<file path="config.mk">
export PLATFORM = asap7
export DESIGN_NAME = toy_bus_periph_arb
export DESIGN_NICKNAME = d
export VERILOG_FILES = /design/src/rtl/toy_bus_pkg.sv /design/src/rtl/toy_bus_rr_pick.sv /design/src/rtl/toy_bus_periph_arb.sv
export SDC_FILE = /design/constraint.sdc
export NUM_CORES = 1
export LEC_CHECK = 0
export BUFFER_PORTS_ARGS = -buffer_cell BUFx2_ASAP7_75t_R
export CAP_MARGIN = 30
export CELL_PAD_IN_SITES_DETAIL_PLACEMENT = 1
export CELL_PAD_IN_SITES_GLOBAL_PLACEMENT = 2
export CORE_UTILIZATION = 17
export CORNER = BC
export DETAILED_ROUTE_END_ITERATION = 6
export PLACE_DENSITY = 0.87
export SLEW_MARGIN = 20
export SYNTH_ARGS = -nofsm -noshare
export SYNTH_HDL_FRONTEND = slang
export SYNTH_SLANG_ARGS = --single-unit
</file>
<file path="constraint.sdc">
# times in ps, capacitances in fF
create_clock -name clk -period 225 [get_ports clk]
set_input_delay 22.5 -clock clk [delete_from_list [all_inputs] [get_ports clk]]
set_output_delay 22.5 -clock clk [all_outputs]
set_load 1 [all_outputs]
</file>
<file path="src/rtl/toy_bus_pkg.sv">
// Shared types and constants for the toy bus peripheral arbiter.
package toy_bus_pkg;

    // Arbiter control states
    typedef enum logic [1:0] {
        IDLE     = 2'd0,
        WAIT_ACK = 2'd1,
        ERR_ACK  = 2'd2
    } arb_state_e;

    // Request opcodes
    localparam logic OP_READ  = 1'b0;
    localparam logic OP_WRITE = 1'b1;

    // Ack opcodes
    localparam logic ACK_OK   = 1'b0;
    localparam logic ACK_ERR  = 1'b1;

    // Data returned with a synthesized timeout ack
    localparam logic [31:0] ERR_DATA = 32'hDEAD_BEEF;

    // Request beat at the default node widths
    typedef struct packed {
        logic [31:0] addr;
        logic [31:0] data;
        logic [3:0]  strb;
        logic        opcode;
        logic [3:0]  src_id;
    } req_t;

    // Ack beat at the default node widths
    typedef struct packed {
        logic        opcode;
        logic [31:0] data;
        logic [3:0]  tgt_id;
    } ack_t;

endpackage

</file>
<file path="src/rtl/toy_bus_rr_pick.sv">
// Round-robin priority picker: first asserted request at or above i_ptr,
// wrapping at N. Returns the choice as one-hot and as an index.
module toy_bus_rr_pick #(
    parameter int N  = 2,
    parameter int IW = 1
) (
    input  logic [N-1:0]  i_req,
    input  logic [IW-1:0] i_ptr,
    output logic [N-1:0]  o_gnt,
    output logic [IW-1:0] o_idx
);

    logic [IW:0]   w_sum;
    logic [IW-1:0] w_slot;

    // Scan offsets from farthest to nearest so the slot nearest the pointer wins.
    always_comb begin
        o_gnt  = '0;
        o_idx  = '0;
        w_sum  = '0;
        w_slot = '0;
        for (int k = N - 1; k >= 0; k--) begin
            w_sum = {1'b0, i_ptr} + (IW + 1)'(k);
            if (w_sum >= (IW + 1)'(N)) begin
                w_sum = w_sum - (IW + 1)'(N);
            end else begin
                w_sum = w_sum;
            end
            w_slot = w_sum[IW-1:0];
            if (i_req[w_slot]) begin
                o_gnt         = '0;
                o_gnt[w_slot] = 1'b1;
                o_idx         = w_slot;
            end else begin
                // keep the candidate found so far
            end
        end
    end

endmodule

</file>
<file path="src/rtl/toy_bus_periph_arb.sv">
// Round-robin arbiter sharing one peripheral bus node between N_IN requesters.
// Holds the grant across a stalled request and across an outstanding read,
// routes the read ack back to its issuer, and synthesizes an error ack when
// the peripheral does not answer within TIMEOUT cycles.
module toy_bus_periph_arb #(
    parameter int N_IN    = 2,
    parameter int ADDR_W  = 32,
    parameter int DATA_W  = 32,
    parameter int ID_W    = 4,
    parameter int TIMEOUT = 16
) (
    input  logic                     clk,
    input  logic                     rst,
    input  logic [N_IN-1:0]          in_req_vld,
    output logic [N_IN-1:0]          in_req_rdy,
    input  logic [N_IN*ADDR_W-1:0]   in_req_addr,
    input  logic [N_IN*DATA_W-1:0]   in_req_data,
    input  logic [N_IN*4-1:0]        in_req_strb,
    input  logic [N_IN-1:0]          in_req_opcode,
    input  logic [N_IN*ID_W-1:0]     in_req_src_id,
    output logic [N_IN-1:0]          in_ack_vld,
    input  logic [N_IN-1:0]          in_ack_rdy,
    output logic                     in_ack_opcode,
    output logic [DATA_W-1:0]        in_ack_data,
    output logic [ID_W-1:0]          in_ack_tgt_id,
    output logic                     out_req_vld,
    input  logic                     out_req_rdy,
    output logic [ADDR_W-1:0]        out_req_addr,
    output logic [DATA_W-1:0]        out_req_data,
    output logic [3:0]               out_req_strb,
    output logic                     out_req_opcode,
    output logic [ID_W-1:0]          out_req_src_id,
    input  logic                     out_ack_vld,
    output logic                     out_ack_rdy,
    input  logic [DATA_W-1:0]        out_ack_data,
    output logic [7:0]               stray_cnt
);
    import toy_bus_pkg::*;

    localparam int IW = (N_IN > 1) ? $clog2(N_IN) : 1;
    localparam int TW = $clog2(TIMEOUT + 1);

    // State and registers
    arb_state_e     r_state;
    logic [IW-1:0]  r_rr_ptr;
    logic           r_lock;
    logic [IW-1:0]  r_owner;
    logic [ID_W-1:0] r_owner_id;
    logic [TW-1:0]  r_to_cnt;
    logic [7:0]     r_stray_cnt;

    // Next-state values
    arb_state_e     w_state_nx;
    logic [IW-1:0]  w_rr_ptr_nx;
    logic           w_lock_nx;
    logic [IW-1:0]  w_owner_nx;
    logic [ID_W-1:0] w_owner_id_nx;
    logic [TW-1:0]  w_to_cnt_nx;
    logic [7:0]     w_stray_nx;
    logic           w_stray_hit;

    // Arbitration
    logic [N_IN-1:0] w_pick_gnt;
    logic [IW-1:0]   w_pick_idx;
    logic [IW-1:0]   w_win_idx;
    logic [N_IN-1:0] w_win_oh;
    logic            w_any;

    // Unpacked payload views
    logic [ADDR_W-1:0] w_addr [N_IN];
    logic [DATA_W-1:0] w_data [N_IN];
    logic [3:0]        w_strb [N_IN];
    logic [ID_W-1:0]   w_src  [N_IN];

    toy_bus_rr_pick #(
        .N  (N_IN),
        .IW (IW)
    ) u_pick (
        .i_req (in_req_vld),
        .i_ptr (r_rr_ptr),
        .o_gnt (w_pick_gnt),
        .o_idx (w_pick_idx)
    );

    // Split the packed per-requester payload buses into indexable arrays.
    always_comb begin
        for (int i = 0; i < N_IN; i++) begin
            w_addr[i] = in_req_addr[i*ADDR_W +: ADDR_W];
            w_data[i] = in_req_data[i*DATA_W +: DATA_W];
            w_strb[i] = in_req_strb[i*4 +: 4];
            w_src[i]  = in_req_src_id[i*ID_W +: ID_W];
        end
    end

    // A stalled grant is frozen on the locked owner until its handshake completes.
    assign w_any     = |in_req_vld;
    assign w_win_idx = r_lock ? r_owner : w_pick_idx;
    assign w_win_oh  = r_lock ? (N_IN'(1'b1) << r_owner) : w_pick_gnt;

    assign out_req_addr   = w_addr[w_win_idx];
    assign out_req_data   = w_data[w_win_idx];
    assign out_req_strb   = w_strb[w_win_idx];
    assign out_req_opcode = in_req_opcode[w_win_idx];
    assign out_req_src_id = w_src[w_win_idx];
    assign stray_cnt      = r_stray_cnt;

    // Next-state, handshake and ack-routing decode.
    always_comb begin
        w_state_nx    = r_state;
        w_rr_ptr_nx   = r_rr_ptr;
        w_lock_nx     = r_lock;
        w_owner_nx    = r_owner;
        w_owner_id_nx = r_owner_id;
        w_to_cnt_nx   = r_to_cnt;
        w_stray_nx    = r_stray_cnt;
        w_stray_hit   = 1'b0;
        out_req_vld   = 1'b0;
        in_req_rdy    = '0;
        in_ack_vld    = '0;
        in_ack_opcode = ACK_OK;
        in_ack_data   = '0;
        in_ack_tgt_id = '0;
        out_ack_rdy   = 1'b1;

        case (r_state)
            IDLE: begin
                out_req_vld = w_any;
                // No read is outstanding, so any peripheral ack here is unexpected.
                w_stray_hit = out_ack_vld;
                if (w_any && !out_req_rdy) begin
                    w_lock_nx  = 1'b1;
                    w_owner_nx = w_win_idx;
                end else if (w_any && out_req_rdy) begin
                    in_req_rdy = w_win_oh;
                    w_lock_nx  = 1'b0;
                    if (w_win_idx == IW'(N_IN - 1)) begin
                        w_rr_ptr_nx = '0;
                    end else begin
                        w_rr_ptr_nx = w_win_idx + IW'(1);
                    end
                    if (in_req_opcode[w_win_idx] == OP_READ) begin
                        w_owner_nx    = w_win_idx;
                        w_owner_id_nx = w_src[w_win_idx];
                        w_to_cnt_nx   = '0;
                        w_state_nx    = WAIT_ACK;
                    end else begin
                        w_state_nx    = IDLE;
                    end
                end else begin
                    w_lock_nx = r_lock;
                end
            end

            WAIT_ACK: begin
                in_ack_vld[r_owner] = out_ack_vld;
                out_ack_rdy         = in_ack_rdy[r_owner];
                if (out_ack_vld) begin
                    // A real ack wins even in the final timeout cycle.
                    in_ack_data   = out_ack_data;
                    in_ack_tgt_id = r_owner_id;
                    if (in_ack_rdy[r_owner]) begin
                        w_state_nx = IDLE;
                    end else begin
                        w_state_nx = WAIT_ACK;
                    end
                end else if (r_to_cnt == TW'(TIMEOUT - 1)) begin
                    w_state_nx = ERR_ACK;
                end else begin
                    w_to_cnt_nx = r_to_cnt + TW'(1);
                end
            end

            ERR_ACK: begin
                in_ack_vld[r_owner] = 1'b1;
                in_ack_opcode       = ACK_ERR;
                in_ack_data         = DATA_W'(ERR_DATA);
                in_ack_tgt_id       = r_owner_id;
                // The read was already answered with an error; a late ack is dropped.
                w_stray_hit         = out_ack_vld;
                if (in_ack_rdy[r_owner]) begin
                    w_state_nx = IDLE;
                end else begin
                    w_state_nx = ERR_ACK;
                end
            end

            default: begin
                w_state_nx = IDLE;
            end
        endcase

        if (w_stray_hit && (r_stray_cnt != 8'hFF)) begin
            w_stray_nx = r_stray_cnt + 8'd1;
        end else begin
            w_stray_nx = r_stray_cnt;
        end
    end

    // State and bookkeeping registers with synchronous reset.
    always_ff @(posedge clk) begin
        if (rst) begin
            r_state     <= IDLE;
            r_rr_ptr    <= '0;
            r_lock      <= 1'b0;
            r_owner     <= '0;
            r_owner_id  <= '0;
            r_to_cnt    <= '0;
            r_stray_cnt <= 8'd0;
        end else begin
            r_state     <= w_state_nx;
            r_rr_ptr    <= w_rr_ptr_nx;
            r_lock      <= w_lock_nx;
            r_owner     <= w_owner_nx;
            r_owner_id  <= w_owner_id_nx;
            r_to_cnt    <= w_to_cnt_nx;
            r_stray_cnt <= w_stray_nx;
        end
    end

endmodule
</file>
==> results.py, run 1 <==
metrics = {
    "run_status": {
        "outcome": "complete, but fails checks",
        "violations": "negative setup slack",
    },
    "flow_run": {
        "cap_violations": 0,
    },
    "setup_path": {
        "worst_path_max_delay_cell": "DFFHQNx1",
        "crit_path_end_kind": "output pin",
        "critPathKind": "reg -> out",
        "worstPathArrival_ps": 210,
        "max_stage_delay_ps": 48,
        "crit_chain": "OR2x2, OA21x2, BUFx6f, AND2x4, AO21x1, BUFx3",
        "cp_data_required_time_ps": 203,
        "start_kind": "flop",
        "cp_max_fo": 7,
    },
    "routing": {
        "wl_m3_um": 747,
        "vias_per_cell": 6.03,
        "num_vias": 4727,
        "wl_m2_um": 592,
        "postRouteAntennaNets": 0,
        "wirelength_mm": 1.79,
        "drc": 0,
        "wl_per_cell_um": 2.28,
        "dr.pass1.iters": 2,
        "wl_m4_um": 235,
        "first_iter_violations": 58,
        "routed.top_layer": "M5",
    },
    "clock_network": {
        "cts_buffers": 3,
        "cts_max_path_buffers": 2,
        "clock_sinks": 22,
        "clock_latency_ps": 41,
        "cts_root_buf": "BUFx4",
        "clk_pin_slew_ps": 21,
        "htreeDepth": 1,
        "cts_tree": "done",
    },
    "synth": {
        "netlist_instances": 351,
        "synth_async_sr_flop_share": 0,
        "ys.flop_type": "DFFHQNx1",
        "synth.largest_area_cell": "AO21x1",
        "synth_most_common_cell": "AO21x1",
        "netlist.area_leader.share": 0.241,
        "synth_commonest_cells": "AO21x1 (99), AND2x2 (90), DFFHQNx1 (22), INVx1 (21), BUFx2 (19)",
        "synth_compound_area_frac": 0.376,
        "synth_comb_area_leader": "compound AO/OA/AOI/OAI gates",
        "ys_seq_area_frac": 0.179,
        "yosys_warnings": 1,
        "synth_seq_cells": 22,
        "synth_fa_ha_area_frac": 0,
        "avgSynthCellArea_um2": 0.102,
        "syn_area_um2": 35.9,
        "ys_types": 28,
        "syn_nets": 537,
        "yosys.area_share.xor_xnor": 0.00447,
        "synth.area.top_cells": "AO21x1 (24%), AND2x2 (22%), DFFHQNx1 (18%), OA211x2 (4.9%), BUFx2 (3.9%)",
        "yosys.area_share.simple": 0.358,
    },
    "global_route": {
        "overflow": 0,
        "grt_pass1_vias": 4967,
        "grt_first_pass_wirelength_mm": 2.67,
        "grt.total_usage": 0.0770,
        "grt_max_degree": 33,
    },
    "timing": {
        "relSlewSlack": 0.871,
        "grt_setup_unrepaired": "true",
        "fin_setup_tns_ps": -301,
        "final-hold-violation-count": 0,
        "finalCriticalPeriod_ps": 233,
        "clock_skew_ps": 2.94,
        "setup_violations": 67,
        "period_share": 1.03,
        "fmax_mhz": 4300,
        "layout_setup_ws_ps": -7.66,
        "tightest_slew_ps": 41.4,
        "finalMaxSlewViolations": 0,
    },
    "layout": {
        "fillCellCount": 1379,
        "drive_above_1_share": 0.709,
        "syn2layout_area_growth_pct": 85.5,
        "nets": 865,
        "diodes": 0,
        "stdcell_count": 784,
    },
    "floorplan": {
        "coreArea_um2": 207,
        "die_y_um": 16.5,
        "io_pins": 310,
        "rows": 53,
        "initial_core_util": 0.173,
        "die_area_um2": 273,
        "die_w_um": 16.5,
    },
    "power_and_ir_drop": {
        "power.total_mw": 0.740,
        "power_density_nw_per_um2": 11100,
        "vdd_ir_drop_max_v": 0.00280,
        "p_leak_nw": 47.6,
    },
    "place": {
        "place.gp.congestion": 0.572,
        "place_inst": 755,
        "post-dp-hpwl_mm": 1.46,
        "numPortBuffers": 309,
    },
    "worst_hold_path": {
        "min_path_type": "in -> reg",
    },
}
state kept, by name, indices dropped and copies added, names as in the netlist:
name        count
r_lock          1
r_owner         1
r_owner_id      4
r_rr_ptr        1
r_state         2
r_to_cnt        5
stray_cnt       8
routing by layer:
layer  vias up  track usage
M1        1851            -
M2        2245        0.137
M3         411        0.141
M4         220       0.0527
M5           0       0.0510
M6           0            0
M7           -            0
worst max-delay path: cells and delay by family, from the launching register on:
family	cells	cell delay [ps]
AND/OR/NAND/NOR	2	42
buffers and inverters	2	34
AO/OA/AOI/OAI	2	42
flip-flops	1	48
report_power, final:
part,switching [mW],total (mW),leakage (nW),internal [mW]
sequential,0.00643,0.163,3.68,0.157
clock,0.0533,0.0880,0.277,0.0347
combinational,0.189,0.489,43.6,0.300
cell type report:
class	count	area (um2)	share of cell area
clock inverter	1	0.0729	0.00110
inverter	22	0.991	0.0149
timing repair buffer	346	27.3	0.410
multi-input combinational	284	28.4	0.426
clock buffer	3	0.306	0.00460
sequential	22	6.44	0.0968
tap	106	3.09	0.0464
repair_timing:
action | 4_1_cts | 5_1_grt
hold endpoints to repair | 3 | 0
gates resized for setup | 78 | 16
gates cloned | 11 | 1
setup endpoints to repair | 110 | 106
setup buffers | 8 | 4
hold buffers | 1 | 0
pin swaps | 4 | 2
through the flow:
stage | hold slack [ps] | cell area (um2) | util | setup WS [ps]
after floorplan | 30.7 | 35.9 | - | 36.8
after global placement | 39.4 | 61.0 | 0.294 | 21.2
after detailed placement | 39.5 | 61.0 | 0.294 | 21.2
after CTS | 1.64 | 65.7 | 0.317 | -9.10
after global routing | 1.91 | 66.6 | 0.321 | -14.6
final | 1.65 | 66.6 | 0.321 | -7.66
layout by cell type, fill, tap and decap left out, drive strengths merged, types with 6 or more instances in the layout:
| cell type | instances |
|---|---|
| BUF | 349 |
| AO21 | 101 |
| AND2 | 90 |
| INV | 23 |
| DFFHQN | 22 |
| OA211 | 15 |
| NAND2 | 13 |
| NOR2 | 12 |
| AND3 | 10 |
| OA21 | 8 |
| OR3 | 6 |
logic make-up (layout without fill, tap and decap cells):
kind of cell / Yosys count / in the layout
buffers and inverters: 47 / 372
XOR/XNOR: 1 / 1
AO/OA/AOI/OAI: 138 / 140
AND/OR/NAND/NOR: 143 / 143
flip-flops: 22 / 22
worst paths after layout:
kind	startpoint	endpoint	cells past startpoint	slack (ps)
max reg2reg	r_lock	r_owner_id[2]	8	28
min reg2reg	stray_cnt[7]	stray_cnt[7]	1	39
max	r_lock	out_req_addr[13]	6	-8
min	in_req_opcode[0]	r_owner	3	2
Power figures use the tool's default switching activity.
==> run 2, diff against run 1 <==
--- a/config.mk
+++ b/config.mk
@@ -9,10 +9,10 @@
 export CAP_MARGIN = 30
 export CELL_PAD_IN_SITES_DETAIL_PLACEMENT = 1
 export CELL_PAD_IN_SITES_GLOBAL_PLACEMENT = 2
-export CORE_UTILIZATION = 17
+export CORE_UTILIZATION = 19
 export CORNER = BC
 export DETAILED_ROUTE_END_ITERATION = 6
-export PLACE_DENSITY = 0.87
+export PLACE_DENSITY = 0.95
 export SLEW_MARGIN = 20
 export SYNTH_ARGS = -nofsm -noshare
 export SYNTH_HDL_FRONTEND = slang
==> constraint.sdc (replaced) <==
# times in ps, capacitances in fF
create_clock -name clk -period 300 [get_ports clk]
set_input_delay 30 -clock clk [delete_from_list [all_inputs] [get_ports clk]]
set_output_delay 30 -clock clk [all_outputs]
set_load 1 [all_outputs]
==> results.py, run 2 (synthesis gave the netlist of run 1 again) <==
metrics = {
    "layout": {
        "final_cell_mix": "BUFx2 (309), AO21x1 (99), AND2x2 (90)",
        "syn2layout_area_growth_pct": 67.9,
        "layout_commonest_cell": "BUFx2",
        "drive_above_1_share": 0.685,
        "largest_reg_flops": 8,
        "fin_util": 0.326,
        "diodes": 0,
        "nets": 831,
    },
    "clock_network": {
        "clock_sinks": 22,
        "clk_pin_slew_ps": 20,
        "post-cts-setup-buffers": 0,
        "cts.repair.resized": 0,
        "cts_max_path_buffers": 2,
        "htreeDepth": 1,
        "clock_latency_ps": 40,
        "cts_buffers": 3,
        "cts_tree": "done",
        "holdBufCountCts": 0,
        "cts_root_buf": "BUFx4",
    },
    "setup_path": {
        "cp_max_fo": 28,
        "max_stage_delay_ps": 54,
        "worstPathArrival_ps": 243,
        "worst_path_max_delay_cell": "DFFHQNx1",
        "reg2reg_slack_ps": 101,
        "start_kind": "flop",
        "cp_data_required_time_ps": 270,
        "cp_top_family": "flip-flops",
        "critPathKind": "reg -> out",
        "crit_chain": "OR2x2, OA21x2, BUFx6f, AND2x2, AO21x1, BUFx2",
        "crit_path_end_kind": "output pin",
        "path_buf_inv": 2,
    },
    "worst_hold_path": {
        "min_path_type": "in -> reg",
    },
    "routing": {
        "wl_m3_um": 596,
        "postRouteAntennaNets": 0,
        "drc": 0,
        "wl_m4_um": 259,
        "vias_per_cell": 5.98,
        "wl_m2_um": 475,
        "wirelength_mm": 1.55,
        "wl_per_cell_um": 2.08,
        "first_iter_violations": 76,
        "dr.pass1.iters": 4,
        "num_vias": 4449,
    },
    "power_and_ir_drop": {
        "vdd_ir_drop_max_v": 0.00232,
        "power_density_nw_per_um2": 8130,
        "p_leak_nw": 39.9,
    },
    "place": {
        "numPortBuffers": 309,
        "post-dp-hpwl_mm": 1.37,
        "place.gp.congestion": 0.603,
    },
    "timing": {
        "fin_setup_tns_ps": 0,
        "grt_setup_unrepaired": "false",
        "clock_skew_ps": 2.06,
        "finalMaxSlewViolations": 0,
        "fmax_mhz": 3660,
        "finalCriticalPeriod_ps": 273,
        "final-hold-violation-count": 0,
        "setup_violations": 0,
        "tightest_slew_ps": 96.0,
        "period_share": 0.910,
        "relSlewSlack": 0.700,
    },
    "global_route": {
        "grt_first_pass_wirelength_mm": 2.33,
        "grt.total_usage": 0.0731,
        "overflow": 0,
        "grt_max_degree": 43,
        "grt_pass1_vias": 4673,
    },
    "floorplan": {
        "rows": 50,
        "initial_core_util": 0.194,
        "die_area_um2": 248,
        "io_pins": 310,
        "coreArea_um2": 185,
        "die_w_um": 15.7,
        "die_y_um": 15.7,
    },
    "run_status": {
        "outcome": "finished clean",
    },
    "flow_run": {
        "cap_violations": 0,
    },
}
run 2: final timing paths:
path / from / to / cells past startpoint
hold / removal: rst / stray_cnt[7] / 2
setup reg to reg: r_owner / r_to_cnt[4] / 6
hold reg to reg: stray_cnt[7] / stray_cnt[7] / 1
setup / recovery: r_owner / out_req_strb[1] / 6
run 2: worst register-to-register path, stage delays in order, from the launching register on:
cell	delay (ps)
DFFHQNx1	53
OR2x2	26
OAI21x1	10
BUFx3	31
AOI21x1	33
NAND3x1	18
OA211x2	22
run 2: through the flow:
step / area, um2 / setup slack (ps) / instances / total power, mW / hold WS (ps)
after floorplan: 35.9 / 104 / 351 / 0.302 / 37.1
after global placement: 59.9 / 73.5 / 740 / 0.433 / 39.7
after detailed placement: 59.9 / 71.9 / 740 / 0.433 / 39.9
after CTS: 60.3 / 26.3 / 744 / 0.495 / 3.81
after global routing: 60.3 / 17.5 / 744 / 0.510 / 3.54
final: 60.3 / 26.9 / 744 / 0.490 / 3.92
run 2: where the power goes:
group / leakage [nW] / switching (mW) / internal, mW
clock: 0.277 / 0.0376 / 0.0260
combinational: 36.0 / 0.122 / 0.179
sequential: 3.60 / 0.00746 / 0.118
run 2: layout make-up:
cell class	instances	area, um2
clock buffers	3	0.306
inverters	22	0.991
well taps	100	2.92
clock inverters	1	0.0729
repair buffers	314	23.1
fillers	1252	125
multi-input cells	282	26.5
flip-flops and latches	22	6.42
run 2: layer usage:
layer,global-route usage,share of wire,vias up
M7,0,0,-
M6,0,0,0
M5,0.0529,0.14,0
M4,0.0624,0.17,193
M3,0.124,0.38,398
M2,0.126,0.31,2079
M1,-,-,1779
==> run 3, diff against run 2 <==
--- a/config.mk
+++ b/config.mk
@@ -5,15 +5,15 @@
 export SDC_FILE = /design/constraint.sdc
 export NUM_CORES = 1
 export LEC_CHECK = 0
+export ABC_AREA = 1
 export BUFFER_PORTS_ARGS = -buffer_cell BUFx2_ASAP7_75t_R
 export CAP_MARGIN = 30
 export CELL_PAD_IN_SITES_DETAIL_PLACEMENT = 1
 export CELL_PAD_IN_SITES_GLOBAL_PLACEMENT = 2
-export CORE_UTILIZATION = 19
+export CORE_UTILIZATION = 20
 export CORNER = BC
 export DETAILED_ROUTE_END_ITERATION = 6
-export PLACE_DENSITY = 0.95
-export SLEW_MARGIN = 20
+export PLACE_DENSITY = 0.93
 export SYNTH_ARGS = -nofsm -noshare
 export SYNTH_HDL_FRONTEND = slang
 export SYNTH_SLANG_ARGS = --single-unit
==> results.py, run 3 <==
metrics = {
    "run_status": {
        "outcome": "finished clean",
    },
    "clock_network": {
        "clock_latency_ps": 40,
        "cts_max_path_buffers": 2,
        "clk_pin_slew_ps": 19,
        "htreeDepth": 1,
        "cts.repair.resized": 0,
        "post-cts-setup-buffers": 0,
        "holdBufCountCts": 0,
        "cts_tree": "done",
        "cts_buffers": 3,
        "clock_sinks": 22,
        "cts_root_buf": "BUFx4",
    },
    "setup_path": {
        "worst_path_max_delay_cell": "DFFHQNx1",
        "start_kind": "flop",
        "cp_max_fo": 25,
        "max_stage_delay_ps": 58,
        "crit_chain": "INVx3, AOI211x1, NOR2x2, INVx4, BUFx6f, AO21x2, BUFx2",
        "critPathKind": "reg -> out",
        "cp_top_family": "buffers and inverters",
        "path_buf_inv": 4,
        "cp_data_required_time_ps": 270,
        "crit_path_end_kind": "output pin",
        "worstPathArrival_ps": 252,
    },
    "layout": {
        "final_cell_mix": "BUFx2 (309), AND3x1 (84), AO21x1 (84)",
        "drive_above_1_share": 0.514,
        "layout_commonest_cell": "BUFx2",
        "diodes": 0,
        "nets": 880,
        "syn2layout_area_growth_pct": 60.3,
        "largest_reg_flops": 8,
    },
    "floorplan": {
        "die_area_um2": 265,
        "coreArea_um2": 199,
        "io_pins": 310,
        "die_w_um": 16.3,
        "rows": 52,
        "die_y_um": 16.3,
        "initial_core_util": 0.204,
    },
    "timing": {
        "clock_skew_ps": 1.95,
        "final-hold-violation-count": 0,
        "period_share": 0.940,
        "finalMaxSlewViolations": 0,
        "finalCriticalPeriod_ps": 282,
        "fmax_mhz": 3550,
        "setup_violations": 0,
        "tightest_slew_ps": 147,
        "relSlewSlack": 0.540,
        "fin_setup_tns_ps": 0,
        "grt_setup_unrepaired": "false",
    },
    "power_and_ir_drop": {
        "p_comb_frac": 0.632,
        "power_density_nw_per_um2": 8120,
        "intPower_mw": 0.329,
        "pwr-share-clk": 0.130,
        "switching_share": 0.379,
        "power.total_mw": 0.530,
        "vdd_ir_drop_max_v": 0.00196,
        "p_switching_mw": 0.201,
        "seqPwrFrac": 0.238,
        "p_leak_nw": 40.5,
    },
    "synth": {
        "synth.area.top_cells": "AND3x1 (18%), AO21x1 (18%), DFFHQNx1 (16%), AOI21x1 (7.2%), OAI21x1 (6.0%)",
        "synth_async_sr_flop_share": 0,
        "synth_seq_cells": 22,
        "yosys_warnings": 1,
        "synth.largest_area_cell": "AND3x1",
        "syn_nets": 589,
        "netlist.area_leader.share": 0.181,
        "ys_seq_area_frac": 0.158,
        "ys.flop_type": "DFFHQNx1",
        "ys_types": 28,
        "netlist_instances": 403,
        "syn_area_um2": 40.7,
        "avgSynthCellArea_um2": 0.101,
        "synth_commonest_cells": "AND3x1 (84), AO21x1 (84), INVx1 (37), BUFx2 (28), NAND2x1 (26)",
    },
    "global_route": {
        "overflow": 0,
        "grt.total_usage": 0.0745,
        "grt_max_degree": 70,
        "grt_first_pass_wirelength_mm": 2.56,
        "grt_pass1_vias": 4797,
    },
    "place": {
        "place.gp.congestion": 0.551,
        "numPortBuffers": 309,
        "post-dp-hpwl_mm": 1.50,
    },
    "worst_hold_path": {
        "min_path_type": "in -> reg",
    },
    "routing": {
        "dr.pass1.iters": 3,
        "vias_per_cell": 6.16,
        "first_iter_violations": 65,
        "wirelength_mm": 1.74,
        "num_vias": 4906,
        "wl_per_cell_um": 2.19,
        "postRouteAntennaNets": 0,
        "drc": 0,
    },
    "flow_run": {
        "cap_violations": 0,
    },
}
==> run 3: cells by family (layout without fill, tap and decap cells) <==
group	count (synthesis)	count (layout)	share of synthesized area
and+or+nand+nor	152	152	0.348
DFF	22	22	0.158
xor gates and xnor gates	1	1	0.00394
AOI/OAI and AO/OA	152	152	0.378
buffers and inverters	76	366	0.113
==> run 3: through the flow <==
step,utilization,instance area (um2),instances,hold slack (ps),worst slack [ps]
floorplan,-,40.7,403,35.3,95.4
global placement,0.325,64.8,793,36.3,65.0
detailed placement,0.325,64.8,793,36.6,62.8
CTS,0.327,65.2,797,14.7,18.0
global route,0.327,65.2,797,16.3,7.85
finish,0.327,65.2,797,15.6,18.1
==> run 3: worst register-to-register path: stages, from the launching register on <==
cell and delay (ps):
DFFHQNx1 58, NOR2x1 28, INVx2 31, BUFx6f 26, AOI21x1 19, OAI21x1 33
NAND3x1 13, AOI21x1 10
==> run 3: path summary, 6_finish.rpt <==
kind / to / slack, ps / cells past startpoint / start
max: out_req_data[25] / 18 / 7 / r_lock
min: r_owner / 16 / 4 / out_req_rdy
max reg2reg: r_to_cnt[0] / 70 / 7 / r_lock
min reg2reg: stray_cnt[7] / 37 / 1 / stray_cnt[7]
==> run 3: routing by layer <==
metal  global-route usage  wire [um]  vias up
M1                      -          -     1969
M2                  0.153        611     2403
M3                  0.140        716      383
M4                 0.0397        258      151
M5                 0.0328        158        0
M6                      0          0        0
M7                      0          0        -
==> run 3: layout make-up <==
class	instances	area (um2)
clock buffer	4	0.423
sequential	22	6.42
timing repair buffer	317	23.5
multi-input combinational	305	29.7
fill	1356	134
tap	104	3.03
inverter	45	2.16
==> run 3: power by group through the flow <==
| stage | Sequential, mW | Clock (mW) | Combinational, mW |
|---|---|---|---|
| finish | 0.126 | 0.0688 | 0.335 |
| CTS | 0.126 | 0.0696 | 0.339 |
| global placement | 0.130 | 0 | 0.337 |
| detailed placement | 0.130 | 0 | 0.338 |
| floorplan | 0.130 | 0 | 0.199 |
| global route | 0.126 | 0.0736 | 0.351 |
